**src/rtl/ppb_io_mapper_if.sv**
```systemverilog
// Board-side signal bundle for ppb_io_mapper.
// There is no handshake on this bundle: every signal is a plain level or a
// one-cycle pulse sampled on the mapper clock. The "slave" modport is the
// mapper itself; the "master" modport is the board/CPU side that drives the
// raw pins and probe bus and observes the mapped outputs.
interface ppb_io_mapper_if #(
  parameter int DEV_IN_W  = 60,
  parameter int DEV_OUT_W = 120,
  parameter int PROBE_W   = 240
);
  localparam int PAGES  = (PROBE_W + DEV_OUT_W - 1) / DEV_OUT_W;
  localparam int PAGE_W = (PAGES > 1) ? $clog2(PAGES) : 1;

  logic [0:DEV_IN_W-1]  device_inputs;
  logic [0:PROBE_W-1]   probe_bus;
  logic [0:DEV_OUT_W-1] device_outputs;
  logic                 clk_auto_en;
  logic                 clk_step;
  logic                 reset_req;
  logic [0:DEV_IN_W-6]  user_inputs;
  logic [PAGE_W-1:0]    page_sel;
  logic                 frozen;

  modport slave (
    input  device_inputs, probe_bus,
    output device_outputs, clk_auto_en, clk_step, reset_req,
           user_inputs, page_sel, frozen
  );

  modport master (
    output device_inputs, probe_bus,
    input  device_outputs, clk_auto_en, clk_step, reset_req,
           user_inputs, page_sel, frozen
  );
endinterface

```
**src/rtl/ppb_io_mapper.sv**
```systemverilog
// Registered peripheral-board pin mapper.
// Synchronises every board pin, debounces the five control pins, turns the
// step button into a one-cycle pulse (suppressed while auto-clock is on),
// and pages the wide probe bus onto the output pins with a freeze/snapshot
// mode. The design is pure datapath: no FSM, all state is in *_q registers.
module ppb_io_mapper #(
  parameter int DEV_IN_W    = 60,
  parameter int DEV_OUT_W   = 120,
  parameter int PROBE_W     = 240,
  parameter int SYNC_STAGES = 2,
  parameter int DEB_CYCLES  = 1000
) (
  input  logic            clk,
  input  logic            reset,
  ppb_io_mapper_if.slave  bus
);
  localparam int PAGES  = (PROBE_W + DEV_OUT_W - 1) / DEV_OUT_W;
  localparam int PAGE_W = (PAGES > 1) ? $clog2(PAGES) : 1;
  localparam int EXT_W  = PAGES * DEV_OUT_W;
  localparam int CNT_W  = (DEB_CYCLES > 1) ? $clog2(DEB_CYCLES) : 1;
  localparam int NDEB   = 5;

  localparam logic [CNT_W-1:0]  CNT_LAST  = CNT_W'(DEB_CYCLES - 1);
  localparam logic [PAGE_W-1:0] PAGE_LAST = PAGE_W'(PAGES - 1);

  // Control pin positions on device_inputs.
  localparam int B_AUTO = 0;
  localparam int B_STEP = 1;
  localparam int B_RST  = 2;
  localparam int B_FRZ  = 3;
  localparam int B_PAGE = 4;

  // Synchroniser chain; stage 0 is closest to the pins.
  logic [SYNC_STAGES-1:0][0:DEV_IN_W-1] sync_q, sync_d;
  logic [0:DEV_IN_W-1]                  sync_in;

  // Debounce state for bits 0..4, plus one cycle of edge history.
  logic [0:NDEB-1]            stable_q, stable_d;
  logic [0:NDEB-1]            prev_q;
  logic [0:NDEB-1][CNT_W-1:0] cnt_q, cnt_d;

  logic                 clk_step_q, clk_step_d;
  logic [PAGE_W-1:0]    page_q, page_d;
  logic [0:DEV_OUT_W-1] dout_q, dout_d;

  logic                 step_rise, page_rise, frozen_w, auto_w;
  logic [0:EXT_W-1]     probe_ext;
  logic [0:DEV_OUT_W-1] page_vec;

  assign sync_d  = {sync_q[SYNC_STAGES-2:0], bus.device_inputs};
  assign sync_in = sync_q[SYNC_STAGES-1];

  // Debounce filter: a differing level must persist DEB_CYCLES cycles.
  always_comb begin
    stable_d = stable_q;
    cnt_d    = cnt_q;
    for (int b = 0; b < NDEB; b++) begin
      if (sync_in[b] == stable_q[b]) begin
        cnt_d[b] = '0;
      end else if (cnt_q[b] == CNT_LAST) begin
        stable_d[b] = sync_in[b];
        cnt_d[b]    = '0;
      end else begin
        cnt_d[b] = cnt_q[b] + CNT_W'(1);
      end
    end
  end

  assign auto_w    = stable_q[B_AUTO];
  assign frozen_w  = stable_q[B_FRZ];
  assign step_rise = stable_q[B_STEP] & ~prev_q[B_STEP];
  assign page_rise = stable_q[B_PAGE] & ~prev_q[B_PAGE];

  // Step pulse, page pointer and paged/frozen output selection.
  always_comb begin
    clk_step_d = step_rise & ~auto_w;

    page_d = page_q;
    if (page_rise && !frozen_w) begin
      page_d = (page_q == PAGE_LAST) ? '0 : page_q + PAGE_W'(1);
    end

    // Pad the probe bus to whole pages so indices past PROBE_W read as 0.
    probe_ext              = '0;
    probe_ext[0:PROBE_W-1] = bus.probe_bus;

    page_vec = '0;
    for (int p = 0; p < PAGES; p++) begin
      if (page_q == PAGE_W'(p)) begin
        page_vec = probe_ext[p*DEV_OUT_W +: DEV_OUT_W];
      end
    end

    dout_d = frozen_w ? dout_q : page_vec;
  end

  // All state registers with synchronous reset.
  always_ff @(posedge clk) begin
    if (reset) begin
      sync_q     <= '0;
      stable_q   <= '0;
      prev_q     <= '0;
      cnt_q      <= '0;
      clk_step_q <= 1'b0;
      page_q     <= '0;
      dout_q     <= '0;
    end else begin
      sync_q     <= sync_d;
      stable_q   <= stable_d;
      prev_q     <= stable_q;
      cnt_q      <= cnt_d;
      clk_step_q <= clk_step_d;
      page_q     <= page_d;
      dout_q     <= dout_d;
    end
  end

  assign bus.device_outputs = dout_q;
  assign bus.clk_auto_en    = stable_q[B_AUTO];
  assign bus.clk_step       = clk_step_q;
  assign bus.reset_req      = stable_q[B_RST];
  assign bus.frozen         = stable_q[B_FRZ];
  assign bus.page_sel       = page_q;
  assign bus.user_inputs    = sync_in[5:DEV_IN_W-1];
endmodule

```
**src/flat_wrapper.sv**
```systemverilog
// flat-port wrapper written by rule: the top's interface ports become plain ports
module ppb_io_mapper_flat 
#(
  parameter int DEV_IN_W    = 60,
  parameter int DEV_OUT_W   = 120,
  parameter int PROBE_W     = 240,
  parameter int SYNC_STAGES = 2,
  parameter int DEB_CYCLES  = 1000
)
  (clk, reset, bus_device_inputs, bus_probe_bus, bus_device_outputs, bus_clk_auto_en, bus_clk_step, bus_reset_req, bus_user_inputs, bus_page_sel, bus_frozen);
  ppb_io_mapper_if #(.DEV_IN_W(DEV_IN_W), .DEV_OUT_W(DEV_OUT_W), .PROBE_W(PROBE_W)) bus_i ();
  input  logic clk;
  input  logic reset;
  input wire logic [$bits(bus_i.device_inputs)-1:0] bus_device_inputs;
  input wire logic [$bits(bus_i.probe_bus)-1:0] bus_probe_bus;
  output wire logic [$bits(bus_i.device_outputs)-1:0] bus_device_outputs;
  output wire logic [$bits(bus_i.clk_auto_en)-1:0] bus_clk_auto_en;
  output wire logic [$bits(bus_i.clk_step)-1:0] bus_clk_step;
  output wire logic [$bits(bus_i.reset_req)-1:0] bus_reset_req;
  output wire logic [$bits(bus_i.user_inputs)-1:0] bus_user_inputs;
  output wire logic [$bits(bus_i.page_sel)-1:0] bus_page_sel;
  output wire logic [$bits(bus_i.frozen)-1:0] bus_frozen;
  assign bus_i.device_inputs = bus_device_inputs;
  assign bus_i.probe_bus = bus_probe_bus;
  assign bus_device_outputs = bus_i.device_outputs;
  assign bus_clk_auto_en = bus_i.clk_auto_en;
  assign bus_clk_step = bus_i.clk_step;
  assign bus_reset_req = bus_i.reset_req;
  assign bus_user_inputs = bus_i.user_inputs;
  assign bus_page_sel = bus_i.page_sel;
  assign bus_frozen = bus_i.frozen;
  ppb_io_mapper #(.DEV_IN_W(DEV_IN_W), .DEV_OUT_W(DEV_OUT_W), .PROBE_W(PROBE_W), .SYNC_STAGES(SYNC_STAGES), .DEB_CYCLES(DEB_CYCLES)) u_core (.clk(clk), .reset(reset), .bus(bus_i));
endmodule
```
**config.mk**
```make
export PLATFORM = ihp-sg13g2
export DESIGN_NAME = ppb_io_mapper_flat
export DESIGN_NICKNAME = d
export VERILOG_FILES = /design/src/rtl/ppb_io_mapper_if.sv /design/src/rtl/ppb_io_mapper.sv /design/src/flat_wrapper.sv
export SDC_FILE = /design/constraint.sdc
export NUM_CORES = 1
export LEC_CHECK = 0
export BUFFER_PORTS_ARGS = -buffer_cell sg13g2_buf_4
export CAP_MARGIN = 20
export CORE_UTILIZATION = 56
export CTS_CLUSTER_DIAMETER = 30
export DETAILED_ROUTE_END_ITERATION = 8
export GPL_TIMING_DRIVEN = 1
export HOLD_SLACK_MARGIN = 0.1
export PLACE_DENSITY = 0.88
export SETUP_SLACK_MARGIN = 0.4
export SLEW_MARGIN = 20
export SYNTH_ARGS = -nofsm -noshare
export SYNTH_HDL_FRONTEND = slang
export SYNTH_SLANG_ARGS = --single-unit
```
**constraint.sdc**
```tcl
create_clock -name clk -period 1.99 [get_ports clk]
set_input_delay 0.0995 -clock clk [delete_from_list [all_inputs] [get_ports clk]]
set_output_delay 0.0995 -clock clk [all_outputs]
set_load 0.05 [all_outputs]
```
==> impl_metrics.env, run 1 <==
export IMPL_status="did not finish"
export IMPL_haltStage="clock tree synthesis (4_1_cts)"
export IMPL_stop_error="[ERROR DPL-0038] Utilization greater than 100%, impossible to legalize"
export IMPL_hpwl_um=46300
export IMPL_fp_dieW_um=245
export IMPL_synth_top_area_cell="dfrbpq_1"
export IMPL_ys_warn_count=1
export IMPL_cts_made_buffers=101
export IMPL_placed_cell_area_sq_um=33400
export IMPL_clkSinkCount=299
export IMPL_yosysSeqAreaShare=0.592
export IMPL_postSynthAreaPerCell_sq_um=19.0
export IMPL_clk_path_buf_depth=3
export IMPL_cts_root_buffer="buf_8"
export IMPL_start_util=0.568
export IMPL_synthesis_area_sq_um=24800
export IMPL_h_tree_depth=4
export IMPL_rows=55
export IMPL_cts_resized_gates=0
export IMPL_synthFlopType="dfrbpq_1"
export IMPL_port_buffers=481
export IMPL_routabilityCongestion=0.645
export IMPL_postCtsSetupBuffers=0
export IMPL_io_pins=482
export IMPL_yosysUniqueCellTypes=31
export IMPL_holdBufCountCts=301
export IMPL_synthTopCellsByArea="dfrbpq_1, mux2_1, nand2b_1, o21ai_1, nor2_1"
export IMPL_ys_seq_elements=299
export IMPL_synth_top_area_frac=0.592
export IMPL_die_h_um=245
export IMPL_synthCells=1306
## cells by family after synthesis
| logic type | Yosys count | share of synthesized area |
|---|---|---|
| AO/OA/AOI/OAI | 163 | 0.0615 |
| XOR/XNOR | 30 | 0.0176 |
| buffers and inverters | 171 | 0.0579 |
| flip-flops | 299 | 0.592 |
| multiplexers | 120 | 0.0880 |
| other | 1 | 0.000293 |
| AND/OR/NAND/NOR | 522 | 0.183 |
## cells in the mapped netlist (20+ instances only)
library cell    n
inv_1          22
o21ai_1       134
buf_2          30
a21oi_1        21
mux2_1        120
nand2b_1      134
dfrbpq_1      299
nor2b_1       123
buf_1          97
buf_4          20
nor2_1        163
nor3_1         20
## metrics by stage
stage	std cells	hold slack (ns)	worst slack (ns)
floorplan	1604	0.190	0.928
global placement	2053	0.247	0.698
detailed placement	2053	0.248	0.688
==> run 2: changes to the inputs <==
CORE_UTILIZATION = 40   (was 56)
CTS_CLUSTER_DIAMETER = default   (was 30)
HOLD_SLACK_MARGIN = default   (was 0.1)
PLACE_DENSITY = default   (was 0.88)
PLACE_DENSITY_LB_ADDON = 0.15   (was default)
SETUP_SLACK_MARGIN = default   (was 0.4)
==> run 2 against run 1 <==
  * The run now ends clean
  * Synthesized cell count unchanged
  * Synthesized area unchanged
==> impl_metrics.env, run 2 <==
export IMPL_status="completed"
export IMPL_max_cap_violations=0
export IMPL_synth_most_common_cell="dfrbpq_1"
export IMPL_post_route_period_util=0.731
export IMPL_clkLatencyLatePin_ns=0.31
export IMPL_nFillCells=3079
export IMPL_crit_required_ns=1.89
export IMPL_fp_dieW_um=284
export IMPL_synthesis_area_sq_um=24800
export IMPL_yosysUniqueCellTypes=31
export IMPL_coreArea_sq_um=61000
export IMPL_critPathMaxFanout=8
export IMPL_holdBufCountCts=61
export IMPL_reg2reg_depth=7
export IMPL_postSynthAreaPerCell_sq_um=19.0
export IMPL_ant_nets=0
export IMPL_fin_util=0.599
export IMPL_hold_depth=4
export IMPL_maxSlewHeadroom=0.878
export IMPL_viasPerCell=4.86
export IMPL_clkTransAtPathRegs_ns=0.03
export IMPL_cts_resized_gates=0
export IMPL_fin_area_sq_um=36500
export IMPL_p_leak_nw=1830
export IMPL_final_common_cell="buf_4"
export IMPL_drtPass1Iterations=4
export IMPL_vdd_drop_max_mv=9.78
export IMPL_postCtsSetupBuffers=0
export IMPL_globalRouteOverflowTotal=0
export IMPL_ys_warn_count=1
export IMPL_drc=0
export IMPL_ys_seq_elements=299
export IMPL_clock_fmax_mhz=688
export IMPL_wl_per_cell_um=26.2
export IMPL_synthTopCellsByCount="dfrbpq_1, nor2_1, nand2b_1, o21ai_1, nor2b_1"
export IMPL_clkSinkCount=299
export IMPL_dieArea_sq_um=80500
export IMPL_port_buffers=481
export IMPL_finalSetupViolations=0
export IMPL_area_growth_pct=47.5
export IMPL_yosysSeqAreaShare=0.592
export IMPL_synth_top_area_frac=0.592
export IMPL_io_pins=482
export IMPL_end_kind="output port"
export IMPL_cts_root_buffer="buf_8"
export IMPL_track_usage=0.0911
export IMPL_placed_cell_area_sq_um=33400
export IMPL_grt_pass1_vias=11400
export IMPL_routed_via_count=10500
export IMPL_startpoint_type="register"
export IMPL_cts_made_buffers=47
export IMPL_antenna_found_initial=0
export IMPL_finClkSkew_ns=0.00886
export IMPL_synthCells=1306
export IMPL_rows=65
export IMPL_drv_slew=0
export IMPL_rsz0062_at_grt="false"
export IMPL_fin_crit_ns=1.45
export IMPL_num_antenna_cells=0
export IMPL_drv_fanout=0
export IMPL_drive_gt1_frac=0.253
export IMPL_h_tree_depth=3
export IMPL_fin_tns_setup_ns=0
export IMPL_synth_top_area_cell="dfrbpq_1"
export IMPL_grt_max_degree=9
export IMPL_nNetsFinal=2463
export IMPL_cp_arrival_ns=1.35
export IMPL_nWellTaps=0
export IMPL_synthTopCellsByArea="dfrbpq_1, mux2_1, nand2b_1, o21ai_1, nor2_1"
export IMPL_grt_pass1_wl_um=84200
export IMPL_finalHoldViolations=0
export IMPL_wl_um=56700
export IMPL_start_util=0.406
export IMPL_worstSetupPathType="register to output port"
export IMPL_tightest_slew_ns=0.307
export IMPL_finalPower_w=0.0148
export IMPL_synthFlopType="dfrbpq_1"
export IMPL_power_density_nw_per_um2=405
export IMPL_hpwl_um=46700
export IMPL_clk_path_buf_depth=3
export IMPL_routabilityCongestion=0.577
export IMPL_cts_tree="built"
export IMPL_final_cell_mix="buf_4, dfrbpq_1, tiehi"
export IMPL_hp_class="input port to register"
export IMPL_largest_register_ffs=120
export IMPL_drt_iter0_markers=425
export IMPL_die_h_um=284
-- run 2: cell counts after synthesis --
No cell type changed its count.
-- run 2: cell families after synthesis --
kind of cell           after synthesis  synth area share
AO/OA/AOI/OAI                      163            0.0615
XOR/XNOR                            30            0.0176
buffers and inverters              171            0.0579
flip-flops                         299             0.592
multiplexers                       120            0.0880
other                                1          0.000293
AND/OR/NAND/NOR                    522             0.183
-- run 2: path summary, 6_finish.rpt --
kind / end / slack [ns] / startpoint
max: bus_frozen / 0.54 / u_core.stable_q[3]
min: u_core.bus.device_outputs[4] / 0.1 / bus_probe_bus[115]
max reg2reg: u_core.bus.device_outputs[45] / 0.72 / u_core.stable_q[3]
min reg2reg: u_core.sync_in[1] / 0.25 / u_core.sync_d[118]
-- run 2: power breakdown --
part / switching, W / internal (W) / total [W]
registers: 0.0000641 / 0.00837 / 0.00844
clock network: 0.00173 / 0.00331 / 0.00504
logic: 0.000614 / 0.000691 / 0.00131
total: 0.00241 / 0.0124 / 0.0148
-- run 2: worst max-delay path, stage by stage (launching register included) --
cell      delay, ns
dfrbpq_1       0.25
buf_2          0.19
buf_2          0.16
buf_2          0.13
buf_1          0.16
buf_4          0.17
-- run 2: per-stage QoR --
step | worst slack [ns] | hold WS [ns] | std cells
after floorplan | 0.928 | 0.190 | 1604
after global placement | 0.757 | 0.247 | 2051
after detailed placement | 0.728 | 0.248 | 2051
after CTS | 0.468 | 0.0580 | 2162
after global routing | 0.362 | 0.0510 | 2162
final | 0.536 | 0.0972 | 2162
-- run 2: area by class of cell --
type	instances	area, sq um	share of cell area
tie	299	2170	0.0594
sequential	299	14600	0.401
inverter	22	120	0.00328
timing repair buffer	657	8840	0.242
multi-input combinational	835	8670	0.237
clock buffer	50	2070	0.0567
-- run 2: layer usage --
layer / vias up / track usage / wire, um
Metal4: 2 / 0 / 701
Metal5: - / 0 / 51
Metal2: 4508 / 0.230 / 31500
Metal3: 98 / 0.143 / 24400
Metal1: 5890 / - / -
(Power assumes the default switching activity.)
==> run 3: changes to the inputs <==
ABC_AREA = 1   (was default)
clock period = 1.4 ns   (was 1.99 ns; I/O delays follow)
==> run 3 against run 2 <==
  * Setup slack got worse by 0.42 ns
  * Largest cell class unchanged
  * Sequential share of layout area decreased by 1.1 points
  * Clock power increased by 42%
  * Clock skew increased by 0.0038 ns
  * Sequential cell count unchanged
  * Global-route usage increased by 1.0 points
==> impl_metrics.env, run 3 <==
export IMPL_dp_cells=2086
export IMPL_synthesis_area_sq_um=23200
export IMPL_cts_root_buffer="buf_8"
export IMPL_finalHoldViolations=0
export IMPL_final_common_cell="buf_4"
export IMPL_clkSinkCount=299
export IMPL_fp_dieW_um=276
export IMPL_final_cell_mix="buf_4, dfrbpq_1, tiehi"
export IMPL_post_route_period_util=0.918
export IMPL_p_leak_nw=1600
export IMPL_max_cap_violations=0
export IMPL_viasPerCell=4.98
export IMPL_rr_startpoint="u_core.bus.page_sel"
export IMPL_routed_via_count=11500
export IMPL_h_tree_depth=3
export IMPL_min_to="u_core.bus.device_outputs[6]"
export IMPL_maxSlewHeadroom=0.887
export IMPL_p_switching_w=0.00350
export IMPL_clk_path_buf_depth=3
export IMPL_vdd_drop_max_mv=9.75
export IMPL_yosysUniqueCellTypes=25
export IMPL_postCtsSetupBuffers=0
export IMPL_drive_gt1_frac=0.256
export IMPL_hold_depth=3
export IMPL_synth_most_common_cell="dfrbpq_1"
export IMPL_dieArea_sq_um=76100
export IMPL_combPwrFrac=0.096
export IMPL_ys_seq_elements=299
export IMPL_hpwl_um=48000
export IMPL_grt_pass1_vias=11700
export IMPL_drv_slew=0
export IMPL_synthFlopType="dfrbpq_1"
export IMPL_worstHoldStart="bus_probe_bus[113]"
export IMPL_antenna_found_initial=0
export IMPL_drt_iter0_markers=538
export IMPL_grt_pass1_wl_um=88300
export IMPL_globalRouteOverflowTotal=0
export IMPL_fin_crit_ns=1.29
export IMPL_nNetsFinal=2607
export IMPL_wl_per_cell_um=26.5
export IMPL_reg2reg_depth=9
export IMPL_routabilityCongestion=0.580
export IMPL_postSynthAreaPerCell_sq_um=18.0
export IMPL_rows=63
export IMPL_switching_share=0.165
export IMPL_fin_area_sq_um=37500
export IMPL_coreArea_sq_um=57300
export IMPL_synthTopCellsByCount="dfrbpq_1, o21ai_1, a21oi_1, nor2b_1, nand2b_1"
export IMPL_cp_arrival_ns=1.47
export IMPL_rrSetupSlack_ns=0.11
export IMPL_area_growth_pct=61.8
export IMPL_wl_um=61000
export IMPL_cts_made_buffers=47
export IMPL_status="completed"
export IMPL_die_h_um=276
export IMPL_pwr_share_seq=0.567
export IMPL_ys_warn_count=1
export IMPL_finClkSkew_ns=0.0127
export IMPL_power_density_nw_per_um2=564
export IMPL_track_usage=0.101
export IMPL_drc=0
export IMPL_nFillCells=2655
export IMPL_worstSetupPathType="register to register"
export IMPL_synth_top_area_frac=0.631
export IMPL_clock_fmax_mhz=778
export IMPL_r2r_end="u_core.bus.device_outputs[50]"
export IMPL_port_buffers=481
export IMPL_largest_register_ffs=120
export IMPL_p_int_w=0.0177
export IMPL_clkLatencyLatePin_ns=0.31
export IMPL_start_util=0.405
export IMPL_crit_required_ns=1.59
export IMPL_drtPass1Iterations=5
export IMPL_num_antenna_cells=0
export IMPL_io_pins=482
export IMPL_drv_fanout=0
export IMPL_startpoint_type="register"
export IMPL_stdcell_count=2306
export IMPL_placed_cell_area_sq_um=32700
export IMPL_end_kind="register"
export IMPL_clkPwrFrac=0.337
export IMPL_clkTransAtPathRegs_ns=0.03
export IMPL_grt_max_degree=9
export IMPL_nWellTaps=0
export IMPL_holdWs_ns=0.0259
export IMPL_hp_class="input port to register"
export IMPL_yosysSeqAreaShare=0.631
export IMPL_ant_nets=0
export IMPL_synth_top_area_cell="dfrbpq_1"
export IMPL_synthTopCellsByArea="dfrbpq_1, o21ai_1, a21oi_1, nor2b_1, nand2b_1"
export IMPL_tightest_slew_ns=0.283
export IMPL_synthCells=1286
export IMPL_finalSetupViolations=0
export IMPL_critPathMaxFanout=8
export IMPL_cts_tree="built"
-- run 3: cell families after synthesis --
group | after synthesis | share of synthesized area
and+or+nand+nor | 402 | 0.155
AOI/OAI and AO/OA | 399 | 0.157
DFF | 299 | 0.631
buffers and inverters | 185 | 0.0557
other | 1 | 0.000313
-- run 3: worst max-delay path, stage by stage (launching register included) --
cell           delay [ns]
dfrbpq_1             0.20
inv_1                0.06
buf_8                0.09
buf_8                0.08
buf_2                0.11
buf_8                0.10
nand2b_1             0.04
o21ai_1              0.04
dlygate4sd3_1        0.38
a21oi_1              0.06
-- run 3: power groups by stage --
| stage | clock, W | combinational, W | sequential [W] |
|---|---|---|---|
| after global placement | 0 | 0.00169 | 0.0121 |
| final | 0.00714 | 0.00204 | 0.0120 |
| after floorplan | 0 | 0.000531 | 0.0123 |
| after CTS | 0.00727 | 0.00199 | 0.0120 |
| after detailed placement | 0 | 0.00171 | 0.0121 |
| after global routing | 0.00755 | 0.00217 | 0.0120 |
-- run 3: how the worst max path moves through the flow --
stage                                               end  slack [ns]                start
after floorplan           u_core.bus.device_outputs[84]        0.40  u_core.bus.page_sel
after global placement    u_core.bus.device_outputs[77]        0.24                reset
after detailed placement  u_core.bus.device_outputs[35]        0.07   u_core.stable_q[3]
after CTS                 u_core.bus.device_outputs[17]        0.04  u_core.bus.page_sel
after global routing      u_core.bus.device_outputs[16]     -0.0001  u_core.bus.page_sel
final                     u_core.bus.device_outputs[50]        0.11  u_core.bus.page_sel
-- run 3: repair_timing --
| item | 4_1_cts | 5_1_grt |
|---|---|---|
| hold buffers | 155 | 15 |
| hold endpoints to repair | 130 | 14 |
| resized for setup | 0 | 9 |
| setup endpoints to repair | 0 | 13 |
-- run 3: final cells by class --
| type | instances | area [sq um] | share of cell area |
|---|---|---|---|
| Timing Repair Buffer | 807 | 11100 | 0.296 |
| Sequential cell | 299 | 14600 | 0.390 |
| Multi-Input combinational cell | 801 | 7250 | 0.193 |
| Clock buffer | 50 | 2070 | 0.0552 |
| Inverter | 50 | 283 | 0.00754 |
| Tie cell | 299 | 2170 | 0.0578 |
-- run 3: metal layers --
layer   share of wire  global-route usage  up-vias  wire length [um]
Metal1              -                   -     6214                 -
Metal2           0.55               0.259     5087             33400
Metal3           0.42               0.155      182             25800
Metal4          0.030             0.00295        0              1840
Metal5              0                   0        -                 0
-- run 3: per-stage QoR --
| stage | TNS (ns) | worst slack [ns] | util | total power, W |
|---|---|---|---|---|
| after floorplan | 0 | 0.397 | - | 0.0129 |
| after global placement | 0 | 0.240 | 0.570 | 0.0138 |
| after detailed placement | 0 | 0.0698 | 0.570 | 0.0138 |
| after CTS | 0 | 0.0439 | 0.651 | 0.0213 |
| after global routing | -0.000124 | -0.000124 | 0.655 | 0.0217 |
| final | 0 | 0.115 | 0.655 | 0.0212 |
==> run 4: changes to the inputs <==
CORE_UTILIZATION = 42   (was 40)
CTS_BUF_LIST = sg13g2_buf_16   (was default)
==> run 4 against run 3 <==
  * Non-clock buffer count fell by 95
  * Largest cell class unchanged
  * Clock skew is 0.0058 ns lower
  * Via count fell by 3.0%
  * Global-route usage rose by 0.24 points
  * Setup slack gained 0.12 ns
  * Clock-buffer cell count unchanged
==> impl_metrics.env, run 4 (synthesis results as in run 3) <==
export IMPL_status="completed"
export IMPL_finalPower_w=0.0216
export IMPL_routed_via_count=11100
export IMPL_fin_tns_setup_ns=0
export IMPL_ant_nets=0
export IMPL_min_to="u_core.bus.device_outputs[11]"
export IMPL_viasPerCell=5.04
export IMPL_final_common_cell="buf_4"
export IMPL_largest_register_ffs=120
export IMPL_drive_gt1_frac=0.269
export IMPL_hold_depth=3
export IMPL_startpoint_type="register"
export IMPL_crit_required_ns=1.54
export IMPL_wl_per_cell_um=26.7
export IMPL_hp_class="input port to register"
export IMPL_hpwl_um=48100
export IMPL_rr_startpoint="u_core.stable_q[3]"
export IMPL_fp_dieW_um=270
export IMPL_grt_max_degree=9
export IMPL_tightest_slew_ns=0.250
export IMPL_area_growth_pct=55.9
export IMPL_clkTransAtPathRegs_ns=0.03
export IMPL_drc=0
export IMPL_worstSetupPathType="register to register"
export IMPL_track_usage=0.104
export IMPL_final_cell_mix="buf_4, dfrbpq_1, tiehi"
export IMPL_clkLatencyLatePin_ns=0.26
export IMPL_routabilityCongestion=0.587
export IMPL_worstHoldStart="bus_probe_bus[108]"
export IMPL_vdd_drop_max_mv=17.0
export IMPL_reg2reg_depth=7
export IMPL_coreArea_sq_um=54100
export IMPL_start_util=0.429
export IMPL_dieArea_sq_um=72900
export IMPL_drv_fanout=0
export IMPL_num_antenna_cells=0
export IMPL_rows=61
export IMPL_grt_pass1_wl_um=86400
export IMPL_cts_root_buffer="buf_16"
export IMPL_post_route_period_util=0.829
export IMPL_drtPass1Iterations=5
export IMPL_h_tree_depth=3
export IMPL_drt_iter0_markers=507
export IMPL_postCtsSetupBuffers=0
export IMPL_die_h_um=270
export IMPL_maxSlewHeadroom=0.900
export IMPL_antenna_found_initial=0
export IMPL_power_density_nw_per_um2=597
export IMPL_fin_crit_ns=1.16
export IMPL_io_pins=482
export IMPL_grt_pass1_vias=11500
export IMPL_nNetsFinal=2512
export IMPL_rrSetupSlack_ns=0.24
export IMPL_critPathMaxFanout=8
export IMPL_wl_um=59000
export IMPL_clkSinkCount=299
export IMPL_max_cap_violations=0
export IMPL_clk_path_buf_depth=3
export IMPL_drv_slew=0
export IMPL_clock_fmax_mhz=861
export IMPL_cts_tree="built"
export IMPL_p_leak_nw=1450
export IMPL_rsz0062_at_grt="false"
export IMPL_cp_arrival_ns=1.30
export IMPL_finClkSkew_ns=0.00689
export IMPL_r2r_end="u_core.bus.device_outputs[1]"
export IMPL_globalRouteOverflowTotal=0
export IMPL_cts_made_buffers=47
export IMPL_nWellTaps=0
export IMPL_finalHoldViolations=0
export IMPL_end_kind="register"
export IMPL_port_buffers=481
export IMPL_finalSetupViolations=0
-- run 4: final cells by class --
class | count | area [sq um]
Fill cell | 2540 | 17900
Sequential cell | 299 | 14600
Timing Repair Buffer | 712 | 9550
Multi-Input combinational cell | 801 | 7250
Clock buffer | 50 | 2270
Tie cell | 299 | 2170
Inverter | 50 | 285
-- run 4: worst max-delay path by stage --
stage / startpoint / end / cells past startpoint
finish: u_core.stable_q[3] / u_core.bus.device_outputs[1] / 7
global route: u_core.stable_q[3] / u_core.bus.device_outputs[77] / 7
CTS: u_core.bus.page_sel / u_core.bus.device_outputs[6] / 7
detailed placement: u_core.bus.page_sel / u_core.bus.device_outputs[6] / 7
global placement: u_core.bus.page_sel / u_core.bus.device_outputs[91] / 7
floorplan: u_core.bus.page_sel / u_core.bus.device_outputs[84] / 5
-- run 4: critical path: stages (launching register included) --
cell and delay [ns]:
dfrbpq_1 0.21, inv_2 0.13, buf_8 0.11, buf_2 0.07, buf_1 0.14, buf_1 0.20
o21ai_1 0.10, a21oi_1 0.07
-- run 4: layer usage --
metal / global-route usage / wire length [um]
Metal5: 0 / 0
Metal3: 0.155 / 24700
Metal4: 0.000412 / 1490
Metal2: 0.271 / 32800
-- run 4: what timing repair did --
item	4_1_cts	5_1_grt
hold buffers	81	0
resized for setup	0	2
hold endpoints to repair	81	0
setup endpoints to repair	0	3
-- run 4: per-stage QoR --
step	hold WS, ns	area [sq um]	cells	utilization	setup slack (ns)
2_1_floorplan	0.160	25400	1584	-	0.397
3_5_place_dp	0.223	32600	2080	0.602	0.114
6_report	0.0328	36200	2211	0.668	0.239
3_3_place_gp	0.223	32600	2077	0.602	0.194
4_1_cts	0.000493	36200	2211	0.668	0.102
5_1_grt	0.00189	36200	2211	0.668	0.106
-- run 4: report_power, final --
group,internal (W),switching (W),total (W)
clock network,0.00519,0.00253,0.00772
registers,0.0119,0.0000969,0.0120
logic,0.000939,0.000934,0.00187
total,0.0180,0.00356,0.0216
